This design was run with a modified .lib file in place of the original IHP SG13G2 PDK's. Gate delays, capacitances and power were changed (see the excerpt below), so these are not the results of the original IHP SG13G2. The PDK's .lef, .gds and wire RC files are unchanged.

### src/rtl/scan_sync_timestamper.sv
// scan_sync_timestamper: conditions raw scan-start/groove inputs, timestamps their edges
// on a free-running timer and tracks per-direction average scan durations.
module scan_sync_timestamper #(
  parameter int FILT_LEN  = 4,
  parameter int AVG_SHIFT = 3,
  parameter int MIN_SCAN  = 1000,
  parameter int TIMEOUT   = 16777216
) (
  input  logic        clk,
  input  logic        reset_n,
  input  logic        sync_in,
  input  logic        sig_in,
  output logic        sync_start,
  output logic        sig_valid,
  output logic [31:0] sig_time,
  output logic        dir,
  output logic [31:0] afll_ltr,
  output logic [31:0] afll_rtl,
  output logic        locked
);
  typedef enum logic [1:0] {IDLE, FIRST, SEED, TRACK} state_t;
  state_t state, state_nx;
  logic [1:0] meta, sync2, filt, filt_q, rise;
  logic [4:0] cnt [2];
  logic [31:0] timer, last_sync, elapsed, avg_sel, upd;
  logic signed [32:0] diff, step;
  logic accept, tmo;
  // bit 0 carries sync, bit 1 carries sig; both share one conditioning chain
  always_ff @(posedge clk)
    if (!reset_n) begin
      meta   <= '0;
      sync2  <= '0;
      filt   <= '0;
      filt_q <= '0;
      cnt    <= '{default: '0};
    end else begin
      meta   <= {sig_in, sync_in};
      sync2  <= meta;
      filt_q <= filt;
      for (int k = 0; k < 2; k++)
        if (sync2[k] == filt[k]) cnt[k] <= '0;
        else if (cnt[k] == 5'(FILT_LEN - 1)) begin
          filt[k] <= sync2[k];
          cnt[k]  <= '0;
        end else cnt[k] <= cnt[k] + 5'd1;
    end
  always_comb begin
    rise     = filt & ~filt_q;
    elapsed  = timer - last_sync;
    accept   = rise[0] && (state == IDLE || elapsed >= 32'(MIN_SCAN));
    tmo      = state != IDLE && elapsed >= 32'(TIMEOUT) && !accept;
    avg_sel  = dir ? afll_rtl : afll_ltr;
    diff     = $signed({1'b0, elapsed}) - $signed({1'b0, avg_sel});
    step     = diff >>> AVG_SHIFT;
    upd      = avg_sel + 32'(step);
    state_nx = tmo ? IDLE : !accept ? state : state == IDLE ? FIRST : state == FIRST ? SEED : TRACK;
  end
  always_ff @(posedge clk)
    if (!reset_n) state <= IDLE;
    else state <= state_nx;
  always_ff @(posedge clk)
    if (!reset_n) begin
      timer      <= '0;
      last_sync  <= '0;
      sync_start <= 1'b0;
      sig_valid  <= 1'b0;
      sig_time   <= '0;
      dir        <= 1'b0;
      afll_ltr   <= '0;
      afll_rtl   <= '0;
      locked     <= 1'b0;
    end else begin
      timer      <= timer + 32'd1;
      sync_start <= accept;
      sig_valid  <= rise[1];
      if (rise[1]) sig_time <= timer;
      if (accept) last_sync <= timer;
      if (tmo) begin
        afll_ltr <= '0;
        afll_rtl <= '0;
        dir      <= 1'b0;
        locked   <= 1'b0;
      end else if (accept)
        case (state)
          IDLE:  dir <= 1'b0;
          FIRST: begin
            afll_ltr <= elapsed;
            dir      <= 1'b1;
          end
          SEED: begin
            afll_rtl <= elapsed;
            dir      <= 1'b0;
            locked   <= 1'b1;
          end
          default: begin
            if (dir) afll_rtl <= upd;
            else afll_ltr <= upd;
            dir <= ~dir;
          end
        endcase
    end
endmodule

### config.mk
export PLATFORM = ihp-sg13g2
export DESIGN_NAME = scan_sync_timestamper
export DESIGN_NICKNAME = d
export VERILOG_FILES = /design/src/rtl/scan_sync_timestamper.sv
export SDC_FILE = /design/constraint.sdc
export NUM_CORES = 1
export LEC_CHECK = 0
export BUFFER_PORTS_ARGS = -buffer_cell sg13g2_buf_4
export CORE_MARGIN = 35
export CORE_UTILIZATION = 40
export CTS_CLUSTER_SIZE = 4
export DETAILED_ROUTE_END_ITERATION = 6
export GPL_TIMING_DRIVEN = 0
export LIB_FILES = /design/modified/sg13g2_stdcell_typ_1p20V_25C.lib
export PLACE_DENSITY_LB_ADDON = 0.3
export REMOVE_ABC_BUFFERS = 1
export SLEW_MARGIN = 30
export SYNTH_ARGS = -nofsm -noshare
export SYNTH_HDL_FRONTEND = slang
export SYNTH_SLANG_ARGS = --single-unit
### constraint.sdc
create_clock -name clk -period 9.7 [get_ports clk]
set_input_delay 0.97 -clock clk [delete_from_list [all_inputs] [get_ports clk]]
set_output_delay 0.97 -clock clk [all_outputs]
set_load 0.005 [all_outputs]
### ihp-sg13g2_excerpts/config.mk
# From ihp-sg13g2/config.mk (excerpt)
# A value set with ?= is a default, which the design's own settings replace.
export DONT_USE_CELLS += \
sg13g2_lgcp_1 \
sg13g2_sighold \
sg13g2_slgcp_1 \
sg13g2_dfrbp_2
export CORE_MARGIN ?= 17.5
export PLACE_DENSITY ?= 0.65
export MIN_ROUTING_LAYER    ?= Metal2
export MAX_ROUTING_LAYER    ?= Metal5
### ihp-sg13g2_excerpts/tech.lef
# From ihp-sg13g2/lef/sg13g2_tech.lef (excerpt)
LAYER Metal2
  TYPE ROUTING ;
  DIRECTION VERTICAL ;
  PITCH 0.48 ;
  WIDTH 0.20 ;
END Metal2
LAYER Metal3
  TYPE ROUTING ;
  DIRECTION HORIZONTAL ;
  PITCH 0.42 ;
  WIDTH 0.20 ;
END Metal3
LAYER Metal4
  TYPE ROUTING ;
  DIRECTION VERTICAL ;
  PITCH 0.48 ;
  WIDTH 0.20 ;
END Metal4
LAYER Metal5
  TYPE ROUTING ;
  DIRECTION HORIZONTAL ;
  PITCH 0.42 ;
  WIDTH 0.20 ;
END Metal5
# From ihp-sg13g2/lef/sg13g2_stdcell.lef (excerpt)
SITE CoreSite
  CLASS CORE ;
  SIZE 0.48 BY 3.78 ;
END CoreSite
### ihp-sg13g2_excerpts/setRC.tcl
# From ihp-sg13g2/setRC.tcl (excerpt)
# Resistance in kohm and capacitance in pF, per um of wire. Final timing uses extracted values instead.
set_layer_rc -layer Metal2 -resistance 2.53519E-03 -capacitance 1.69121E-04
set_layer_rc -layer Metal3 -resistance 1.54329E-03 -capacitance 1.82832E-04
set_layer_rc -layer Metal4 -resistance 6.31424E-04 -capacitance 1.66454E-04
set_layer_rc -layer Metal5 -resistance 6.84051E-04 -capacitance 8.57431E-05
set_wire_rc -signal -resistance 2.07259E-03 -capacitance 1.73072E-04
set_wire_rc -clock -resistance 2.48603E-03 -capacitance 1.44812E-04
### ihp-sg13g2_excerpts/modified/cells.lib
/* modified .lib (not the original values) */
/* Excerpt of the modified library that the flow read. Cells: for some kinds of gate, the type with
   the most total area after synthesis (run 1). Some cells of the worst setup path after layout (run
   1) are included. Some of that path's arcs have their delay table, with only the index points near
   the path's slews and loads. Of an arc's conditions, only those that set its delay on the path are
   kept. The other tables are samples, cut to their first index points. Other cells, attributes and
   tables are omitted. */
/* /design/modified/sg13g2_stdcell_typ_1p20V_25C.lib (modified) */
library (sg13g2_stdcell_typ_1p20V_25C) {
  delay_model : table_lookup;
  capacitive_load_unit (1,pf);
  leakage_power_unit : "1pW";
  time_unit : "1ns";
  voltage_unit : "1V";
  input_threshold_pct_fall : 50;
  input_threshold_pct_rise : 50;
  nom_voltage : 1.2;
  output_threshold_pct_fall : 50;
  output_threshold_pct_rise : 50;
  slew_lower_threshold_pct_fall : 20;
  slew_lower_threshold_pct_rise : 20;
  slew_upper_threshold_pct_fall : 80;
  slew_upper_threshold_pct_rise : 80;
  power_lut_template (POWER_7x7ds1) {
    variable_1 : input_transition_time;
    variable_2 : total_output_net_capacitance;
  }
  lu_table_template (TIMING_DELAY_7x7ds1) {
    variable_1 : input_net_transition;
    variable_2 : total_output_net_capacitance;
  }
  power_lut_template (passive_POWER_7x1ds1) {
    variable_1 : input_transition_time;
  }
  cell (sg13g2_a21oi_1) {
    area : 9.072;
    cell_leakage_power : 57.2385;
    pin (Y) {
      direction : "output";
      function : "!((A1*A2)+B1)";
      max_capacitance : 0.3;
    }
    pin (A1) {
      direction : "input";
      capacitance : 0.00349615;
      rise_capacitance : 0.00346367;
      fall_capacitance : 0.00352863;
    }
    pin (A2) {
      direction : "input";
      capacitance : 0.00353741;
      rise_capacitance : 0.00359115;
      fall_capacitance : 0.00348367;
    }
    pin (B1) {
      direction : "input";
      capacitance : 0.00333882;
      rise_capacitance : 0.00342061;
      fall_capacitance : 0.00325704;
    }
  }
  cell (sg13g2_a221oi_1) {
    area : 14.5152;
    pin (Y) {
      direction : "output";
      function : "!((A1*A2)+(B1*B2)+C1)";
      max_capacitance : 0.3;
      timing () {
        related_pin : "A2";
        timing_sense : negative_unate;
        timing_type : combinational;
        when : "(A1 * B1 * !B2 * !C1)";
        cell_rise (TIMING_DELAY_7x7ds1) {
          index_1 ("0.174, 0.3294");
          index_2 ("0.001, 0.0234, 0.039");
          values ( \
            "0.21859, 0.481456, 0.659033", \
            "0.258293, 0.536045, 0.715701" \
          );
        }
      }
    }
    pin (A1) {
      direction : "input";
      capacitance : 0.0034412;
      rise_capacitance : 0.00341185;
      fall_capacitance : 0.00347055;
    }
    pin (A2) {
      direction : "input";
      capacitance : 0.00348287;
      rise_capacitance : 0.00353888;
      fall_capacitance : 0.00342686;
    }
    pin (B1) {
      direction : "input";
      capacitance : 0.00339245;
      rise_capacitance : 0.0033828;
      fall_capacitance : 0.00340211;
    }
    pin (B2) {
      direction : "input";
      capacitance : 0.00350388;
      rise_capacitance : 0.00357889;
      fall_capacitance : 0.00342889;
    }
    pin (C1) {
      direction : "input";
      capacitance : 0.00331284;
      rise_capacitance : 0.00340271;
      fall_capacitance : 0.00322298;
    }
  }
  cell (sg13g2_and2_1) {
    area : 9.072;
    cell_leakage_power : 55.044;
    pin (X) {
      direction : "output";
      function : "(A*B)";
      max_capacitance : 0.3;
      timing () {
        related_pin : "B";
        timing_sense : positive_unate;
        timing_type : combinational;
        cell_rise (TIMING_DELAY_7x7ds1) {
          index_1 ("0.0966, 0.174");
          index_2 ("0.0234, 0.039");
          values ( \
            "0.227981, 0.28603", \
            "0.257608, 0.315733" \
          );
        }
      }
    }
    pin (A) {
      direction : "input";
      capacitance : 0.00261884;
      rise_capacitance : 0.0026207;
      fall_capacitance : 0.00261696;
    }
    pin (B) {
      direction : "input";
      capacitance : 0.0026122;
      rise_capacitance : 0.00266718;
      fall_capacitance : 0.00255722;
    }
  }
  cell (sg13g2_buf_1) {
    area : 7.2576;
    cell_leakage_power : 54.0553;
    pin (X) {
      direction : "output";
      function : "A";
      max_capacitance : 0.3;
      timing () {
        related_pin : "A";
        timing_sense : positive_unate;
        timing_type : combinational;
        cell_fall (TIMING_DELAY_7x7ds1) {
          index_1 ("0.0966, 0.174, 0.3294");
          index_2 ("0.001, 0.0234, 0.039, 0.0648");
          values ( \
            "0.111981, 0.186198, 0.231981, 0.307228", \
            "0.138102, 0.214138, 0.260064, 0.335511", \
            "0.17387, 0.254912, 0.300713, 0.376244" \
          );
        }
      }
    }
    pin (A) {
      direction : "input";
      capacitance : 0.00183335;
      rise_capacitance : 0.00185711;
      fall_capacitance : 0.00180958;
    }
  }
  cell (sg13g2_dfrbpq_1) {
    area : 48.9888;
    cell_leakage_power : 357.361;
    pin (Q) {
      direction : "output";
      function : "IQ";
      max_capacitance : 0.3;
      timing () {
        related_pin : "CLK";
        timing_sense : non_unate;
        timing_type : rising_edge;
        cell_rise (TIMING_DELAY_7x7ds1) {
          index_1 ("0.0186, 0.0966");
          index_2 ("0.0234, 0.039");
          values ( \
            "0.210478, 0.251628", \
            "0.246717, 0.287977" \
          );
        }
      }
    }
    pin (CLK) {
      direction : "input";
      capacitance : 0.0026312;
      rise_capacitance : 0.00282088;
      fall_capacitance : 0.00240989;
      internal_power () {
        rise_power (passive_POWER_7x1ds1) {
          index_1 ("0.0186, 0.0966, 0.174");
          values ( \
            "0.010384, 0.0100209, 0.0100457" \
          );
        }
      }
    }
    pin (D) {
      direction : "input";
      capacitance : 0.00134864;
      rise_capacitance : 0.00133905;
      fall_capacitance : 0.00135823;
    }
    pin (RESET_B) {
      direction : "input";
      capacitance : 0.00483233;
      rise_capacitance : 0.00484176;
      fall_capacitance : 0.00482446;
    }
    ff (IQ,IQN) {
      clear : "RESET_B'";
      clocked_on : "CLK";
      next_state : "D";
    }
  }
  cell (sg13g2_inv_1) {
    area : 5.4432;
    cell_leakage_power : 25.8313;
    pin (Y) {
      direction : "output";
      function : "!(A)";
      max_capacitance : 0.3;
      timing () {
        related_pin : "A";
        timing_sense : negative_unate;
        timing_type : combinational;
        cell_fall (TIMING_DELAY_7x7ds1) {
          index_1 ("0.174, 0.3294");
          index_2 ("0.0234, 0.039, 0.0648");
          values ( \
            "0.150376, 0.19421, 0.257259", \
            "0.200812, 0.257358, 0.333877" \
          );
        }
      }
    }
    pin (A) {
      direction : "input";
      capacitance : 0.00306817;
      rise_capacitance : 0.00312354;
      fall_capacitance : 0.00301281;
    }
  }
  cell (sg13g2_mux2_1) {
    area : 18.144;
    cell_leakage_power : 169.974;
    pin (X) {
      direction : "output";
      function : "(!S*A0)+(S*A1)";
      max_capacitance : 0.3;
      timing () {
        related_pin : "A0";
        timing_sense : positive_unate;
        timing_type : combinational;
        cell_rise (TIMING_DELAY_7x7ds1) {
          index_1 ("0.0186, 0.0966");
          index_2 ("0.001, 0.0234");
          values ( \
            "0.074652, 0.141382", \
            "0.108209, 0.175254" \
          );
        }
      }
    }
    pin (A0) {
      direction : "input";
      capacitance : 0.00236347;
      rise_capacitance : 0.00239956;
      fall_capacitance : 0.00232737;
    }
    pin (A1) {
      direction : "input";
      capacitance : 0.00245192;
      rise_capacitance : 0.00248787;
      fall_capacitance : 0.00241597;
    }
    pin (S) {
      direction : "input";
      capacitance : 0.00429276;
      rise_capacitance : 0.0043321;
      fall_capacitance : 0.00425343;
    }
  }
  cell (sg13g2_nand2_1) {
    area : 7.2576;
    cell_leakage_power : 45.4975;
    pin (Y) {
      direction : "output";
      function : "!(A*B)";
      max_capacitance : 0.3;
    }
    pin (A) {
      direction : "input";
      capacitance : 0.0026262;
      rise_capacitance : 0.00266415;
      fall_capacitance : 0.00258824;
    }
    pin (B) {
      direction : "input";
      capacitance : 0.00271009;
      rise_capacitance : 0.00281739;
      fall_capacitance : 0.00260278;
    }
  }
  cell (sg13g2_nand2_2) {
    area : 10.8864;
    pin (Y) {
      direction : "output";
      function : "!(A*B)";
      max_capacitance : 0.6;
      timing () {
        related_pin : "A";
        timing_sense : negative_unate;
        timing_type : combinational;
        cell_rise (TIMING_DELAY_7x7ds1) {
          index_1 ("0.0186, 0.0966");
          index_2 ("0.001, 0.0468, 0.078");
          values ( \
            "0.0179914, 0.0762899, 0.114458", \
            "0.0342953, 0.11383, 0.153322" \
          );
        }
      }
    }
    pin (A) {
      direction : "input";
      capacitance : 0.00508837;
      rise_capacitance : 0.00517264;
      fall_capacitance : 0.00500412;
    }
    pin (B) {
      direction : "input";
      capacitance : 0.00519895;
      rise_capacitance : 0.0054166;
      fall_capacitance : 0.00498129;
    }
  }
  cell (sg13g2_nor2_1) {
    area : 7.2576;
    cell_leakage_power : 53.071;
    pin (Y) {
      direction : "output";
      function : "!(A+B)";
      max_capacitance : 0.3;
      timing () {
        related_pin : "A";
        timing_sense : negative_unate;
        timing_type : combinational;
        cell_rise (TIMING_DELAY_7x7ds1) {
          index_1 ("0.0186, 0.0966");
          index_2 ("0.001, 0.0234");
          values ( \
            "0.0314609, 0.129688", \
            "0.049208, 0.15303" \
          );
        }
      }
      internal_power () {
        related_pin : "B";
        rise_power (POWER_7x7ds1) {
          index_1 ("0.0186, 0.0966, 0.174");
          index_2 ("0.001, 0.0234, 0.039");
          values ( \
            "0.00279114, 0.00331319, 0.00331633", \
            "0.0026869, 0.0029967, 0.00304108", \
            "0.00287945, 0.00296906, 0.00299285" \
          );
        }
      }
    }
    pin (A) {
      direction : "input";
      capacitance : 0.0026758;
      rise_capacitance : 0.00265072;
      fall_capacitance : 0.00270088;
    }
    pin (B) {
      direction : "input";
      capacitance : 0.00256877;
      rise_capacitance : 0.00263364;
      fall_capacitance : 0.0025039;
    }
  }
  cell (sg13g2_o21ai_1) {
    area : 9.072;
    cell_leakage_power : 64.5864;
    pin (Y) {
      direction : "output";
      function : "!((A1+A2)*B1)";
      max_capacitance : 0.3;
      timing () {
        related_pin : "B1";
        timing_sense : negative_unate;
        timing_type : combinational;
        when : "(!A1 * A2)";
        cell_rise (TIMING_DELAY_7x7ds1) {
          index_1 ("0.0186, 0.0966, 0.174");
          index_2 ("0.001, 0.0234, 0.039");
          values ( \
            "0.0188721, 0.0747814, 0.112429", \
            "0.0359942, 0.106024, 0.14449", \
            "0.0450089, 0.132084, 0.173701" \
          );
        }
      }
    }
    pin (A1) {
      direction : "input";
      capacitance : 0.00333783;
      rise_capacitance : 0.00342954;
      fall_capacitance : 0.00324613;
    }
    pin (A2) {
      direction : "input";
      capacitance : 0.00330719;
      rise_capacitance : 0.00349226;
      fall_capacitance : 0.00312212;
    }
    pin (B1) {
      direction : "input";
      capacitance : 0.00317753;
      rise_capacitance : 0.00326662;
      fall_capacitance : 0.00308844;
    }
  }
  cell (sg13g2_or3_1) {
    area : 12.7008;
    cell_leakage_power : 92.6615;
    pin (X) {
      direction : "output";
      function : "(A+B+C)";
      max_capacitance : 0.3;
      timing () {
        related_pin : "A";
        timing_sense : positive_unate;
        timing_type : combinational;
        cell_rise (TIMING_DELAY_7x7ds1) {
          index_1 ("0.0186, 0.0966");
          index_2 ("0.001, 0.0234");
          values ( \
            "0.0613286, 0.125587", \
            "0.10017, 0.164803" \
          );
        }
      }
    }
    pin (A) {
      direction : "input";
      capacitance : 0.00243858;
      rise_capacitance : 0.00244852;
      fall_capacitance : 0.00242864;
    }
    pin (B) {
      direction : "input";
      capacitance : 0.00237597;
      rise_capacitance : 0.00241052;
      fall_capacitance : 0.00234143;
    }
    pin (C) {
      direction : "input";
      capacitance : 0.0022589;
      rise_capacitance : 0.00234943;
      fall_capacitance : 0.00216837;
    }
  }
  cell (sg13g2_tiehi) {
    area : 7.2576;
    cell_leakage_power : 45.8722;
    pin (L_HI) {
      direction : "output";
      function : "1";
    }
  }
  cell (sg13g2_xnor2_1) {
    area : 14.5152;
    cell_leakage_power : 101.279;
    pin (Y) {
      direction : "output";
      function : "!(A^B)";
      max_capacitance : 0.3;
      timing () {
        related_pin : "B";
        timing_sense : non_unate;
        timing_type : combinational;
        cell_fall (TIMING_DELAY_7x7ds1) {
          index_1 ("0.0966, 0.174");
          index_2 ("0.001, 0.0234, 0.039");
          values ( \
            "0.0519986, 0.133647, 0.183608", \
            "0.0641586, 0.157605, 0.209886" \
          );
        }
      }
      internal_power () {
        related_pin : "B";
        rise_power (POWER_7x7ds1) {
          index_1 ("0.0186, 0.0966, 0.174");
          index_2 ("0.001, 0.0234, 0.039");
          values ( \
            "0.00652282, 0.00649571, 0.00634773", \
            "0.00624633, 0.0063756, 0.00634418", \
            "0.0062509, 0.00638703, 0.00634194" \
          );
        }
      }
    }
    pin (A) {
      direction : "input";
      capacitance : 0.00635262;
      rise_capacitance : 0.00639013;
      fall_capacitance : 0.00631512;
    }
    pin (B) {
      direction : "input";
      capacitance : 0.00574979;
      rise_capacitance : 0.00577386;
      fall_capacitance : 0.00572572;
    }
  }
}
# results with the modified .lib
# ---- After elaboration in Yosys (flattened, before gate mapping)
# Index checks and enable logic that the tools add are counted.
dict set report word_totals {
  latch_bits 0
  ff_bits 184
  romBits 0
  memories 0
  mem_bits_rw 0
  wordCells 66
}
dict set report classes {
  addsub 6
  order_cmp 2
  bitwise 8
  n_mul 0
  n_shift 0
  n_eq_ne 7
  div_mod_pow 0
  n_reduce_logical 18
  n_mux 8
}
# operator n
set ops {}
lappend ops {{$pmux W32 S2} 2}
lappend ops {{$mux W32} 3}
lappend ops {{$sub A32 B32 Y33} 1}
lappend ops {{$add A32 B1 Y32 const B} 1}
lappend ops {{$add A32 B32 Y32} 1}
lappend ops {{$ge A32 B10 Y1 const B} 1}
lappend ops {{$ge A32 B25 Y1 const B} 1}
lappend ops {{$sub A32 B32 Y32} 1}
lappend ops {{$add A5 B1 Y5 const B} 2}
lappend ops {{$eq A5 B2 Y1 const B} 2}
lappend ops {{$not A1 Y1} 6}
lappend ops {{$reduce_and A2 Y1} 3}
lappend ops {{$reduce_and A3 Y1} 2}
lappend ops {{$reduce_or A2 Y1} 3}
lappend ops {{$reduce_or A3 Y1} 2}
lappend ops {{$reduce_bool A2 Y1} 2}
lappend ops {{$logic_and A1 B1 Y1} 3}
lappend ops {{$and A2 B2 Y2} 1}
lappend ops {{$eq A1 B1 Y1} 2}
lappend ops {{$eq A2 B1 Y1 const B} 1}
lappend ops {{$eq A2 B2 Y1 const B} 1}
lappend ops {{$logic_not A2 Y1} 1}
lappend ops {{$mux W2} 1}
lappend ops {{$ne A2 B1 Y1 const B} 1}
lappend ops {{other kinds (5)} 5}

# ---- Logic depth before layout (Yosys ltp)
# Gate-level depths: netlist (run 1).
dict set report logic_depth {
  ltp_word 7
  depth_mapped 39
  ltp_nobuf 25
}

# ---- Worst setup path before layout (run 1)
# Ideal clock, no wire load.
dict set report synth_path {
  path_type {register to register}
  start {register timer[3]}
  end {register afll_rtl[29]}
  t_arrival_ns 4.714
  stages_incl_launch_ff 38
  setup_time_ns 0.113
  setup_slack_ns 4.873
  cell_sequence {dfrbpq_1 -> buf_16 -> nand2b_2 -> buf_8 -> a221oi_1 -> a221oi_1 -> buf_4 -> nand2_2 -> xnor2_1 -> buf_8 -> a221oi_1 -> nand3_1 -> buf_8 -> a221oi_1 -> a22oi_1 -> buf_8 -> nor2_2 -> o21ai_1 -> [2 not listed] -> a221oi_1 -> a221oi_1 -> buf_4 -> a221oi_1 -> nor3_2 -> xnor2_1 -> buf_8 -> nor3_1 -> nor3_1 -> nand3_1 -> buf_4 -> a221oi_1 -> buf_8 -> o21ai_1 -> buf_8 -> and3_2 -> nor3_1 -> o21ai_1}
}
dict set report synth_via {
  elab_chain_cells 7
  word_cells_on_any_way 14
}
# element line
set synth_lines {}
lappend synth_lines {{start, declared} 25} ;# logic [31:0] timer, last_sync, elapsed, avg_sel, upd;
lappend synth_lines {{start signal, assigned} 73} ;# timer <= timer + 32'd1;
lappend synth_lines {{$sub A32 B32 Y32 *} 49} ;# elapsed = timer - last_sync;
lappend synth_lines {{parallel branches: the longest is 6 deep, another holds $sub A32 B32 Y33} --}
lappend synth_lines {{end signal, assigned} 91} ;# afll_rtl <= elapsed;
lappend synth_lines {{end signal, assigned} 96} ;# if (dir) afll_rtl <= upd;
lappend synth_lines {{end, declared} 18} ;# output logic [31:0] afll_rtl,
# Mark *: on every way between the ends. The select of a mux whose other input is x is not followed.
# A chain may end at the register's enable or synchronous reset.

# ---- Final worst setup path (run 1)
dict set report layout_path {
  start {register timer[7]}
  end {register afll_ltr[22]}
}
dict set report layout_via {
  elab_chain_cells 7
  word_cells_on_any_way 14
}
# element line
set layout_lines {}
lappend layout_lines {{$sub A32 B32 Y32 *} 49}
lappend layout_lines {{parallel branches: the longest is 6 deep, another holds $sub A32 B32 Y33} --}
lappend layout_lines {{end signal, assigned} 87} ;# afll_ltr <= elapsed;
lappend layout_lines {{end signal, assigned} 97} ;# else afll_ltr <= upd;
lappend layout_lines {{end, declared} 17} ;# output logic [31:0] afll_ltr,
# Marks and branches as above.

# ---- The excerpt's cells in the synthesized netlist (run 1)
# cell_type n total_area_um2
set synth_cell_usage {}
lappend synth_cell_usage {dfrbpq_1 184 9013.9}
lappend synth_cell_usage {xnor2_1 148 2148.2}
lappend synth_cell_usage {nor2_1 288 2090.2}
lappend synth_cell_usage {nand2_1 268 1945.0}
lappend synth_cell_usage {a21oi_1 201 1823.5}
lappend synth_cell_usage {buf_1 198 1437.0}
lappend synth_cell_usage {o21ai_1 126 1143.1}
lappend synth_cell_usage {a221oi_1 58 841.9}
lappend synth_cell_usage {mux2_1 39 707.6}
lappend synth_cell_usage {and2_1 67 607.8}
lappend synth_cell_usage {or3_1 18 228.6}
lappend synth_cell_usage {inv_1 41 223.2}
lappend synth_cell_usage {nand2_2 5 54.4}
lappend synth_cell_usage {tiehi 1 7.3}
lappend synth_cell_usage {{types not in the excerpt (26)} 661 7289.2}
lappend synth_cell_usage {{all cells} 2303 29561.0}

# ---- Cell delays on the worst setup path of the routed design (run 1)
# With extracted wires. A load is pins plus wire; the timer also models wire resistance, so a delay can differ from the table's value at that load.
dict set report layout_launch {
  path_type {register to register}
  launch_clk_at_ns 0.4985
}
# cell_type arc edges wire_delay_in_ns input_slew_ns fanout load_pF cell_delay_ns t_out_ns
set layout_arcs {}
lappend layout_arcs {dfrbpq_1 {CLK -> Q} {rise -> rise} 0.0000 0.0413 7 0.0330 0.2462 0.7447}
lappend layout_arcs {xnor2_1 {B -> Y} {rise -> fall} 0.0002 0.1321 3 0.0203 0.1323 0.8772}
lappend layout_arcs {buf_1 {A -> X} {fall -> fall} 0.0002 0.1057 8 0.0379 0.2319 1.1092}
lappend layout_arcs {and2_1 {B -> X} {fall -> fall} 0.0003 0.1610 1 0.0039 0.1656 1.2751}
lappend layout_arcs {o21ai_1 {B1 -> Y} {fall -> rise} 0.0000 0.0363 2 0.0104 0.0476 1.3227}
lappend layout_arcs {and2_1 {B -> X} {rise -> rise} 0.0002 0.1060 5 0.0308 0.2588 1.5817}
lappend layout_arcs {a21o_1 {A1 -> X} {rise -> rise} 0.0009 0.1768 5 0.0235 0.2772 1.8598}
lappend layout_arcs {nand4_1 {B -> Y} {rise -> fall} 0.0004 0.1360 1 0.0047 0.1215 1.9816}
lappend layout_arcs {a21o_2 {A2 -> X} {fall -> fall} 0.0001 0.1034 5 0.0209 0.2496 2.2313}
lappend layout_arcs {nand2_2 {A -> Y} {fall -> rise} 0.0001 0.0724 4 0.0307 0.0762 2.3075}
lappend layout_arcs {a22oi_1 {B2 -> Y} {rise -> fall} 0.0006 0.0772 3 0.0274 0.2276 2.5357}
lappend layout_arcs {a221oi_1 {A2 -> Y} {fall -> rise} 0.0003 0.2292 3 0.0134 0.3815 2.9175}
lappend layout_arcs {{[11 not listed]} -- -- -- -- -- -- -- --}
lappend layout_arcs {buf_1 {A -> X} {rise -> rise} 0.0009 0.2028 8 0.0403 0.2928 5.3902}
lappend layout_arcs {inv_1 {A -> Y} {rise -> fall} 0.0009 0.2225 3 0.0246 0.1695 5.5607}
lappend layout_arcs {buf_1 {A -> X} {fall -> fall} 0.0008 0.1195 4 0.0275 0.2060 5.7675}
lappend layout_arcs {buf_1 {A -> X} {fall -> fall} 0.0002 0.1202 8 0.0402 0.2435 6.0112}
lappend layout_arcs {nand3_1 {C -> Y} {fall -> rise} 0.0010 0.1698 1 0.0038 0.0794 6.0915}
lappend layout_arcs {buf_1 {A -> X} {rise -> rise} 0.0000 0.0559 6 0.0642 0.3204 6.4119}
lappend layout_arcs {buf_1 {A -> X} {rise -> rise} 0.0002 0.3476 8 0.0558 0.3855 6.7976}
lappend layout_arcs {buf_1 {A -> X} {rise -> rise} 0.0003 0.3047 6 0.0348 0.3002 7.0982}
lappend layout_arcs {buf_1 {A -> X} {rise -> rise} 0.0004 0.1945 8 0.0474 0.3164 7.4150}
lappend layout_arcs {a21oi_1 {B1 -> Y} {rise -> fall} 0.0003 0.2596 1 0.0038 0.1020 7.5173}
lappend layout_arcs {o21ai_1 {B1 -> Y} {fall -> rise} 0.0000 0.0997 1 0.0048 0.0485 7.5658}
lappend layout_arcs {a21oi_1 {A2 -> Y} {rise -> fall} 0.0000 0.0743 1 0.0028 0.0935 7.6594}
dict set report layout_capture {
  t_arrival_ns 7.6594
  required_time_ns 10.0736
  setup_slack_ns 2.4142
}

# results with the modified .lib
==> flow_metrics.py, run 1 <==
metrics = {
    "pwr": {
        "p_per_area_nw_per_um2": 58.4,
        "power_leakage_nw": 2030,
        "peakVddDrop_uv": 1650,
    },
    "die": {
        "fp.dieH_um": 342,
        "core-area_um2": 72900,
        "initial_core_util_pct": 40.5,
        "die_width_um": 342,
        "io-pin-count": 104,
        "die_area_um2": 117000,
        "num_rows": 71,
        "tap_cells": 0,
    },
    "finish": {
        "final_nets": 2479,
        "diodes": 0,
        "final_area_um2": 32000,
        "drive_gt1_share_pct": 7.05,
        "area_growth_pct": 8.35,
        "fill_cells": 4613,
    },
    "grt": {
        "antenna_found_initial": 0,
        "gr-total-overflow": 0,
        "grt_pass1_vias": 15400,
        "grt_max_degree": 17,
        "grt_usage_pct": 7.28,
        "grt_pass1_wl_mm": 102,
    },
    "yosys": {
        "netlist_top_cells_count": "288 x nor2_1, 268 x nand2_1, 201 x a21oi_1",
        "synthFlopType": "dfrbpq_1",
        "ys_ff_latch": 184,
        "netlist_area_um2": 29600,
        "yosysTopAreaCellShare_pct": 30.5,
        "yosysWarnings": 1,
        "syn_area_per_cell_um2": 12.8,
        "synth_top_area_cell": "dfrbpq_1",
        "yosys.cell_types.count": 40,
        "synthTopCellsByArea": "dfrbpq_1 30%, xnor2_1 7.3%, nor2_1 7.1%, nand2_1 6.6%, a21oi_1 6.2%",
        "synth_most_common_cell": "nor2_1",
        "netlist_instances": 2303,
        "seq_area_frac_synth_pct": 30.5,
    },
    "sta": {
        "tightestPinTransition_ns": 0.605,
        "fmax_mhz": 137,
        "hold_viol": 0,
        "fin_crit_sh_pct": 75.1,
        "period_minus_slack_ns": 7.29,
        "rsz0062_at_grt": "false",
        "finalSetupViolCount": 0,
        "tns_ns": 0,
        "fin_skew_ns": 0.0265,
        "drv_fanout": 1,
        "slew_headroom_pct": 75.9,
        "finalMaxSlewViolations": 0,
    },
    "route": {
        "wirelength_mm": 66.2,
        "wl_per_cell_um": 26.7,
        "routed_via_density": 6.28,
        "vias": 15600,
        "drtAntennaViolNets": 0,
        "firstDrtPassIters": 5,
        "drc": 0,
        "dr.first_iter.drc_count": 919,
    },
    "hold_path": {
        "hold_class": "register to register",
        "min-delay-start": "filt_q[1]$_SDFF_PN0_",
    },
    "flow_run": {
        "maxCapViolations": 0,
    },
    "clocking": {
        "post-cts-setup-buffers": 0,
        "cts_hold_buf": 0,
        "root_buffer": "buf_8",
        "post_cts_resized": 0,
        "clockBufferDepth": 3,
        "clock_sinks": 184,
        "clk_latency_ns": 0.51,
        "cts_tree": "done",
        "cts.clk_slew.worst_paths_ns": 0.04,
        "cts_made_buffers": 49,
        "htreeDepth": 5,
    },
    "setup_path": {
        "cp_max_fo": 8,
        "crit_arrival_ns": 7.66,
        "worst-setup-path-type": "register to register",
        "crit_top_cell": "buf_1",
        "endpoint_kind": "register",
        "slowest_delay_ns": 0.39,
        "startpoint": "timer[7]$_SDFF_PN0_",
        "cp.required_ns": 10.07,
        "reg2reg_from": "timer[7]$_SDFF_PN0_",
        "crit_slowest_cell": "buf_1",
        "start_kind": "register",
    },
    "placed_design": {
        "place.gp.congestion": 0.477,
        "numPortBuffers": 103,
        "dp_hpwl_mm": 53.9,
        "dpl-instance-area_um2": 30500,
    },
    "run_status": {
        "status": "finished with violations",
        "violations": "max-fanout violations",
    },
}
cells in the final DEF, fill, tap and decap left out:
cell type / netlist / layout
or2_1: 15 / 15
xnor2_1: 148 / 148
tiehi: 1 / 184
nand2_1: 268 / 268
inv_1: 41 / 49
nor2_2: 2 / 2
or4_1: 7 / 7
nand3b_1: 6 / 6
a21oi_2: 7 / 7
dfrbpq_1: 184 / 184
nor4_1: 36 / 36
buf_1: 198 / 149
a221oi_1: 58 / 58
a22oi_1: 27 / 27
and3_2: 2 / 2
nor2_1: 288 / 288
nor3_1: 77 / 77
xor2_1: 34 / 34
nand2b_2: 1 / 1
and2_1: 67 / 67
buf_8: 18 / 33
or3_1: 18 / 18
nand4_1: 36 / 36
a21o_2: 1 / 1
nor2b_1: 63 / 63
nor2b_2: 1 / 1
mux2_1: 39 / 39
nand2_2: 5 / 5
buf_16: 1 / 16
nand2b_1: 68 / 68
a21oi_1: 201 / 201
a21o_1: 50 / 50
inv_4: 1 / 1
o21ai_1: 126 / 126
buf_4: 36 / 103
nand3_1: 83 / 83
nor3_2: 3 / 3
and3_1: 16 / 16
and4_1: 9 / 9
worst paths after layout:
check                                    to  slack [ns]  depth (start not counted)
setup reg to reg  afll_ltr[22]$_SDFFE_PP0P_        2.41                         34
hold reg to reg        sig_valid$_SDFF_PN0_        0.25                          1
hold / removal         sig_valid$_SDFF_PN0_        0.25                          1
setup / recovery  afll_ltr[22]$_SDFFE_PP0P_        2.41                         34
registers in the layout (all words and copies together), names as in the netlist:
register	count
dir	1
sync2	2
sig_time	32
sync_start	1
filt_q	2
sig_valid	1
state	2
filt	2
meta	2
afll_rtl	32
afll_ltr	32
cnt	10
timer	32
last_sync	32
locked	1
worst max-delay path: cells and delay by family, from the launching register on:
kind | cells | cell delay [ns]
compound gates | 12 | 2.08
xor+xnor | 2 | 0.46
flops | 1 | 0.25
buf+inv | 11 | 2.93
simple gates | 9 | 1.46
logic make-up after synthesis:
group	Yosys count	synth area share [%]
AO/OA/AOI/OAI	470	16.4
XOR/XNOR	182	8.94
buffers and inverters	356	10.9
flip-flops	184	30.5
multiplexers	39	2.39
other	1	0.0246
AND/OR/NAND/NOR	1071	30.9
power by group:
part | internal [mW] | total (mW) | switching, mW
clock | 0.641 | 0.880 | 0.236
sequential | 0.965 | 0.966 | 0.00165
combinational | 0.00531 | 0.0253 | 0.0199
total | 1.61 | 1.87 | 0.258
through the flow:
stage          std cells  utilization [%]  worst slack, ns  total power, mW  hold WS (ns)
3_3_place_gp        2275             40.3             1.24            0.998         0.231
6_report            2481             43.9             2.41             1.87         0.248
3_5_place_dp        2424             41.8             2.45             1.00         0.240
2_1_floorplan       2172                -             3.88            0.992         0.211
4_1_cts             2481             43.9             2.42             1.89         0.255
5_1_grt             2481             43.9             1.81             1.93         0.265
layout make-up:
class | instances | area [um^2] | area share, %
Sequential cell | 184 | 9010 | 28.1
Clock buffer | 49 | 1500 | 4.70
Timing Repair Buffer | 252 | 2580 | 8.04
Clock inverter | 8 | 43.5 | 0.136
Multi-Input combinational cell | 1762 | 17300 | 54.1
Tie cell | 184 | 1340 | 4.17
Inverter | 42 | 234 | 0.731
per-layer routing:
layer	up-vias	global-route usage (%)	wire length, um
Metal3	447	12.4	30500
Metal5	-	0	11
Metal1	8001	-	-
Metal4	2	0.225	2650
Metal2	7131	16.9	33000
Power figures use the tool's default switching activity.
==> run 2: changes to the inputs <==
ABC_AREA = 1   (was unset)
clock period = 6.7 ns   (was 9.7 ns; I/O delays follow)
# results with the modified .lib
==> flow_metrics.py, run 2 <==
metrics = {
    "run_status": {
        "status": "finished with violations",
        "violations": "max-fanout violations",
    },
    "sta": {
        "fin_skew_ns": 0.0134,
        "hold_viol": 0,
        "period_minus_slack_ns": 5.68,
        "slew_headroom_pct": 73.7,
        "fmax_mhz": 176,
        "tns_ns": 0,
        "drv_fanout": 1,
        "finalMaxSlewViolations": 0,
        "fin_hold_ws_ns": 0.229,
        "fin_crit_sh_pct": 84.8,
        "tightestPinTransition_ns": 0.659,
        "finalSetupViolCount": 0,
        "rsz0062_at_grt": "false",
    },
    "yosys": {
        "seq_area_frac_synth_pct": 34.4,
        "synth_most_common_cell": "nor2_1",
        "syn_area_per_cell_um2": 14.0,
        "synth_compound_area_share_pct": 15.3,
        "synthFlopType": "dfrbpq_1",
        "synth_mux_area_share_pct": 0,
        "netlist_area_um2": 26200,
        "synthTopCellsByArea": "dfrbpq_1 34%, nor2_1 12%, o21ai_1 6.5%, buf_16 5.5%, a21oi_1 4.6%",
        "ys_ff_latch": 184,
        "yosysTopAreaCellShare_pct": 34.4,
        "netlist_top_cells_count": "433 x nor2_1, 187 x o21ai_1, 184 x dfrbpq_1",
        "synthSimpleGateAreaFrac_pct": 31.4,
        "synth_comb_area_leader": "simple AND/OR/NAND/NOR gates",
        "netlist_instances": 1874,
        "synth_xor_xnor_area_share_pct": 3.66,
        "synth_top_area_cell": "dfrbpq_1",
        "yosys.cell_types.count": 35,
        "yosysWarnings": 1,
    },
    "route": {
        "wirelength_mm": 55.2,
        "drtAntennaViolNets": 0,
        "wl_per_cell_um": 25.1,
        "drc": 0,
        "vias": 12300,
        "firstDrtPassIters": 5,
        "routed_via_density": 5.59,
        "dr.first_iter.drc_count": 453,
    },
    "placed_design": {
        "place.gp.congestion": 0.512,
        "numPortBuffers": 103,
        "dp_hpwl_mm": 45.1,
        "place_inst": 2144,
    },
    "die": {
        "tap_cells": 0,
        "core-area_um2": 63700,
        "die_width_um": 326,
        "die_area_um2": 106000,
        "num_rows": 66,
        "io-pin-count": 104,
        "fp.dieH_um": 326,
        "initial_core_util_pct": 41.1,
    },
    "pwr": {
        "peakVddDrop_uv": 1680,
        "finalPower_mw": 2.76,
        "power_leakage_nw": 1770,
        "p_per_area_nw_per_um2": 97.0,
    },
    "clocking": {
        "clockBufferDepth": 3,
        "cts_made_buffers": 49,
        "cts_tree": "done",
        "cts.clk_slew.worst_paths_ns": 0.04,
        "htreeDepth": 5,
        "post_cts_resized": 0,
        "post-cts-setup-buffers": 0,
        "root_buffer": "buf_8",
        "clock_sinks": 184,
        "clk_latency_ns": 0.49,
        "cts_hold_buf": 0,
    },
    "setup_path": {
        "cp_max_fo": 8,
        "worst-setup-path-type": "register to register",
        "crit_top_cell": "nor3_2",
        "endpoint_kind": "register",
        "slowest_delay_ns": 0.58,
        "crit_arrival_ns": 6.03,
        "cp.required_ns": 7.06,
        "start_kind": "register",
        "crit_slowest_cell": "o21ai_1",
    },
    "finish": {
        "drive_gt1_share_pct": 19.0,
        "layout_commonest_cell": "nor2_1",
        "final_nets": 2199,
        "fin_cells": 2201,
        "area_growth_pct": 8.71,
        "most-common-layout-cells": "433 x nor2_1, 187 x o21ai_1, 184 x dfrbpq_1, 184 x tiehi, 166 x inv_1",
        "fill_cells": 3980,
        "diodes": 0,
    },
    "grt": {
        "grt_usage_pct": 6.70,
        "grt_max_degree": 17,
        "grt_pass1_wl_mm": 83.6,
        "grt_pass1_vias": 12300,
        "antenna_found_initial": 0,
        "gr-total-overflow": 0,
    },
    "flow_run": {
        "maxCapViolations": 0,
    },
    "hold_path": {
        "hold_class": "register to register",
    },
}
[run 2: changes by cell type after synthesis, moves of 61 or more]
cell / before / now
a21oi_1: 201 / 133
and2_1: 67 / 0
buf_1: 198 / 28
inv_1: 41 / 158
nand2_1: 268 / 56
nand3_1: 83 / 4
nor2_1: 288 / 433
nor2_2: 2 / 74
o21ai_1: 126 / 187
xnor2_1: 148 / 44
[run 2: kinds of logic (layout without fill, tap and decap cells)]
kind of cell | after synthesis | count (layout)
xor gates and xnor gates | 66 | 66
other | 1 | 184
buffers and inverters | 308 | 452
AOI/OAI and AO/OA | 399 | 399
DFF | 184 | 184
and+or+nand+nor | 916 | 916
[run 2: power breakdown]
part / total [mW] / switching, mW / internal, mW
Sequential: 1.40 / 0.00166 / 1.40
Combinational: 0.0801 / 0.0536 / 0.0264
Clock: 1.28 / 0.355 / 0.928
Total: 2.76 / 0.411 / 2.35
[run 2: layer usage]
layer / track usage (%) / wire [um]
Metal3: 11.6 / 25700
Metal5: 0 / 0
Metal2: 15.5 / 28400
Metal4: 0 / 1030
[run 2: critical path, delay by kind of cell, from the launching register on]
kind	cells	cell delay, ns
xor+xnor	1	0.20
simple gates	34	2.39
buf+inv	8	1.88
flops	1	0.23
compound gates	4	0.86
[run 2: path summary, 6_finish.rpt]
kind | start | to | slack, ns | depth (start not counted)
min reg2reg | filt_q[1]$_SDFF_PN0_ | sig_valid$_SDFF_PN0_ | 0.23 | 1
max reg2reg | last_sync[1]$_SDFFE_PN0P_ | afll_ltr[10]$_SDFFE_PP0P_ | 1.02 | 47
max | last_sync[1]$_SDFFE_PN0P_ | afll_ltr[10]$_SDFFE_PP0P_ | 1.02 | 47
min | filt_q[1]$_SDFF_PN0_ | sig_valid$_SDFF_PN0_ | 0.23 | 1
[run 2: layout make-up]
class,count,area (um^2),share of cell area (%)
clock buffer,49,1500,5.28
multi-input combinational,1381,13200,46.3
inverter,186,1130,3.97
timing repair buffer,209,2260,7.96
sequential,184,9010,31.7
clock inverter,8,43.5,0.153
tie,184,1340,4.69
[run 2: metrics by stage]
stage	util, %	cell area [um^2]	setup WS (ns)
global placement	41.0	26100	1.30
CTS	44.7	28500	0.938
detailed placement	42.3	26900	0.951
global route	44.7	28500	0.421
floorplan	-	24700	2.65
finish	44.7	28500	1.02
==> run 3: changes to the inputs <==
ABC_AREA = 0   (was 1)
clock period = 5.5 ns   (was 6.7 ns; I/O delays follow)
# results with the modified .lib
==> flow_metrics.py, run 3 (synthesis results as in run 1) <==
metrics = {
    "setup_path": {
        "start_kind": "register",
        "cp_max_fo": 8,
        "r2r_slack_ns": 0.30,
        "worst-setup-path-type": "register to register",
        "reg2reg_depth": 34,
        "slowest_delay_ns": 0.28,
        "crit_slowest_cell": "a221oi_1",
        "endpoint_kind": "register",
        "crit_family": "compound AO/OA/AOI/OAI gates",
        "critPathBufInv": 9,
        "crit_arrival_ns": 5.59,
        "rr_endpoint": "afll_ltr[29]$_SDFFE_PP0P_",
        "reg2reg_from": "timer[4]$_SDFF_PN0_",
        "startpoint": "timer[4]$_SDFF_PN0_",
        "cp.required_ns": 5.89,
        "cp_num_cells": 34,
    },
    "die": {
        "die_width_um": 342,
        "io-pin-count": 104,
        "die_area_um2": 117000,
        "num_rows": 71,
        "initial_core_util_pct": 40.5,
        "fp.dieH_um": 342,
        "core-area_um2": 72900,
        "tap_cells": 0,
    },
    "finish": {
        "fin_util_pct": 45.0,
        "diodes": 0,
        "multi_input_area_um2": 17400,
        "most-common-layout-cells": "287 x nor2_1, 267 x nand2_1, 197 x a21oi_1, 190 x buf_1, 184 x tiehi",
        "final_nets": 2555,
        "fill_cells": 4577,
        "layout_commonest_cell": "nor2_1",
        "fin_cells": 2557,
        "area_growth_pct": 11.0,
        "drive_gt1_share_pct": 8.84,
        "seq_area_um2": 9020,
    },
    "clocking": {
        "htreeDepth": 5,
        "cts_made_buffers": 49,
        "cts_tree": "done",
        "clk_latency_ns": 0.51,
        "clockBufferDepth": 3,
        "cts_hold_buf": 0,
        "root_buffer": "buf_8",
        "clock_sinks": 184,
        "cts.clk_slew.worst_paths_ns": 0.04,
    },
    "sta": {
        "fin_crit_sh_pct": 94.5,
        "fin_hold_ws_ns": 0.246,
        "slew_headroom_pct": 77.3,
        "tns_ns": 0,
        "hold_viol": 0,
        "finalSetupViolCount": 0,
        "finalMaxSlewViolations": 0,
        "fmax_mhz": 192,
        "tightestPinTransition_ns": 0.568,
        "drv_fanout": 1,
        "fin_skew_ns": 0.0260,
        "period_minus_slack_ns": 5.20,
    },
    "pwr": {
        "switchingPower_uw": 456,
        "p_comb_share_pct": 1.4,
        "power_leakage_nw": 2000,
        "switching_share_pct": 13.8,
        "internal_power_mw": 2.84,
        "p_per_area_nw_per_um2": 101,
        "clockPowerShare_pct": 47.0,
        "finalPower_mw": 3.30,
        "seq_power_share_pct": 51.6,
        "peakVddDrop_uv": 2810,
    },
    "route": {
        "firstDrtPassIters": 5,
        "wl_per_cell_um": 26.4,
        "wirelength_mm": 67.5,
        "dr.first_iter.drc_count": 920,
        "drc": 0,
        "routed_via_density": 6.24,
        "drtAntennaViolNets": 0,
        "vias": 16000,
    },
    "grt": {
        "gr-total-overflow": 0,
        "grt_max_degree": 17,
        "grt_pass1_wl_mm": 103,
        "grt_usage_pct": 7.33,
        "grt_pass1_vias": 15500,
        "antenna_found_initial": 0,
    },
    "placed_design": {
        "place.gp.congestion": 0.477,
        "dp_hpwl_mm": 53.9,
        "place_inst": 2424,
        "numPortBuffers": 103,
    },
    "flow_run": {
        "maxCapViolations": 0,
    },
    "hold_path": {
        "hold_class": "primary input to register",
        "whs_endpoint": "meta[0]$_SDFF_PN0_",
        "min-delay-start": "sync_in",
        "hold_depth": 2,
    },
    "run_status": {
        "status": "finished with violations",
        "violations": "max-fanout violations",
    },
}
## run 3: changes by cell type in the layout (fill, tap and decap cells not counted), sizes merged, moves of 81 or more
cell	delta
inv	-144
nand2	+214
nor2	-217
buf	+119
xnor2	+104
nor2b	-81
## run 3: how the worst max path moves through the flow
stage | to | slack (ns)
3_5_place_dp | afll_ltr[22]$_SDFFE_PP0P_ | -1.75
3_3_place_gp | afll_ltr[22]$_SDFFE_PP0P_ | -2.96
4_1_cts | afll_ltr[22]$_SDFFE_PP0P_ | 0.01
5_1_grt | afll_ltr[29]$_SDFFE_PP0P_ | -0.07
2_1_floorplan | afll_ltr[22]$_SDFFE_PP0P_ | -0.32
6_report | afll_ltr[29]$_SDFFE_PP0P_ | 0.30
## run 3: worst reg2reg max path, delay by kind of cell, from the launching register on
| kind | cells | stage delay (ns) |
|---|---|---|
| flip-flops | 1 | 0.18 |
| buffers and inverters | 9 | 1.53 |
| AO/OA/AOI/OAI | 15 | 2.20 |
| AND/OR/NAND/NOR | 10 | 1.19 |
## run 3: layout make-up
class / instances / share of cell area (%)
inverters: 42 / 0.724
clock buffers: 49 / 4.58
flip-flops and latches: 184 / 27.5
multi-input cells: 1762 / 52.9
repair buffers: 328 / 10.1
tie cells: 184 / 4.07
clock inverters: 8 / 0.133
## run 3: metal layers
metal | wire, um | global-route usage, %
Metal2 | 33700 | 17.1
Metal3 | 30900 | 12.5
Metal4 | 2850 | 0.207
Metal5 | 20 | 0
## run 3: power by group through the flow
stage	clock network, mW	registers (mW)	logic, mW
2_1_floorplan	0	1.72	0.0254
3_3_place_gp	0	1.72	0.0356
3_5_place_dp	0	1.72	0.0434
4_1_cts	1.58	1.70	0.0435
5_1_grt	1.65	1.70	0.0522
6_report	1.55	1.70	0.0447
## run 3: what timing repair did
item / CTS / global route
resized for setup: 29 / 33
pin swaps: 19 / 27
endpoints found under the setup margin: 94 / 66
setup buffers: 28 / 55
## run 3: stage by stage
step	instance area, um^2	setup slack [ns]
floorplan	27900	-0.321
global placement	29400	-2.96
detailed placement	30500	-1.75
CTS	32300	0.0122
global route	32800	-0.0698
finish	32800	0.301
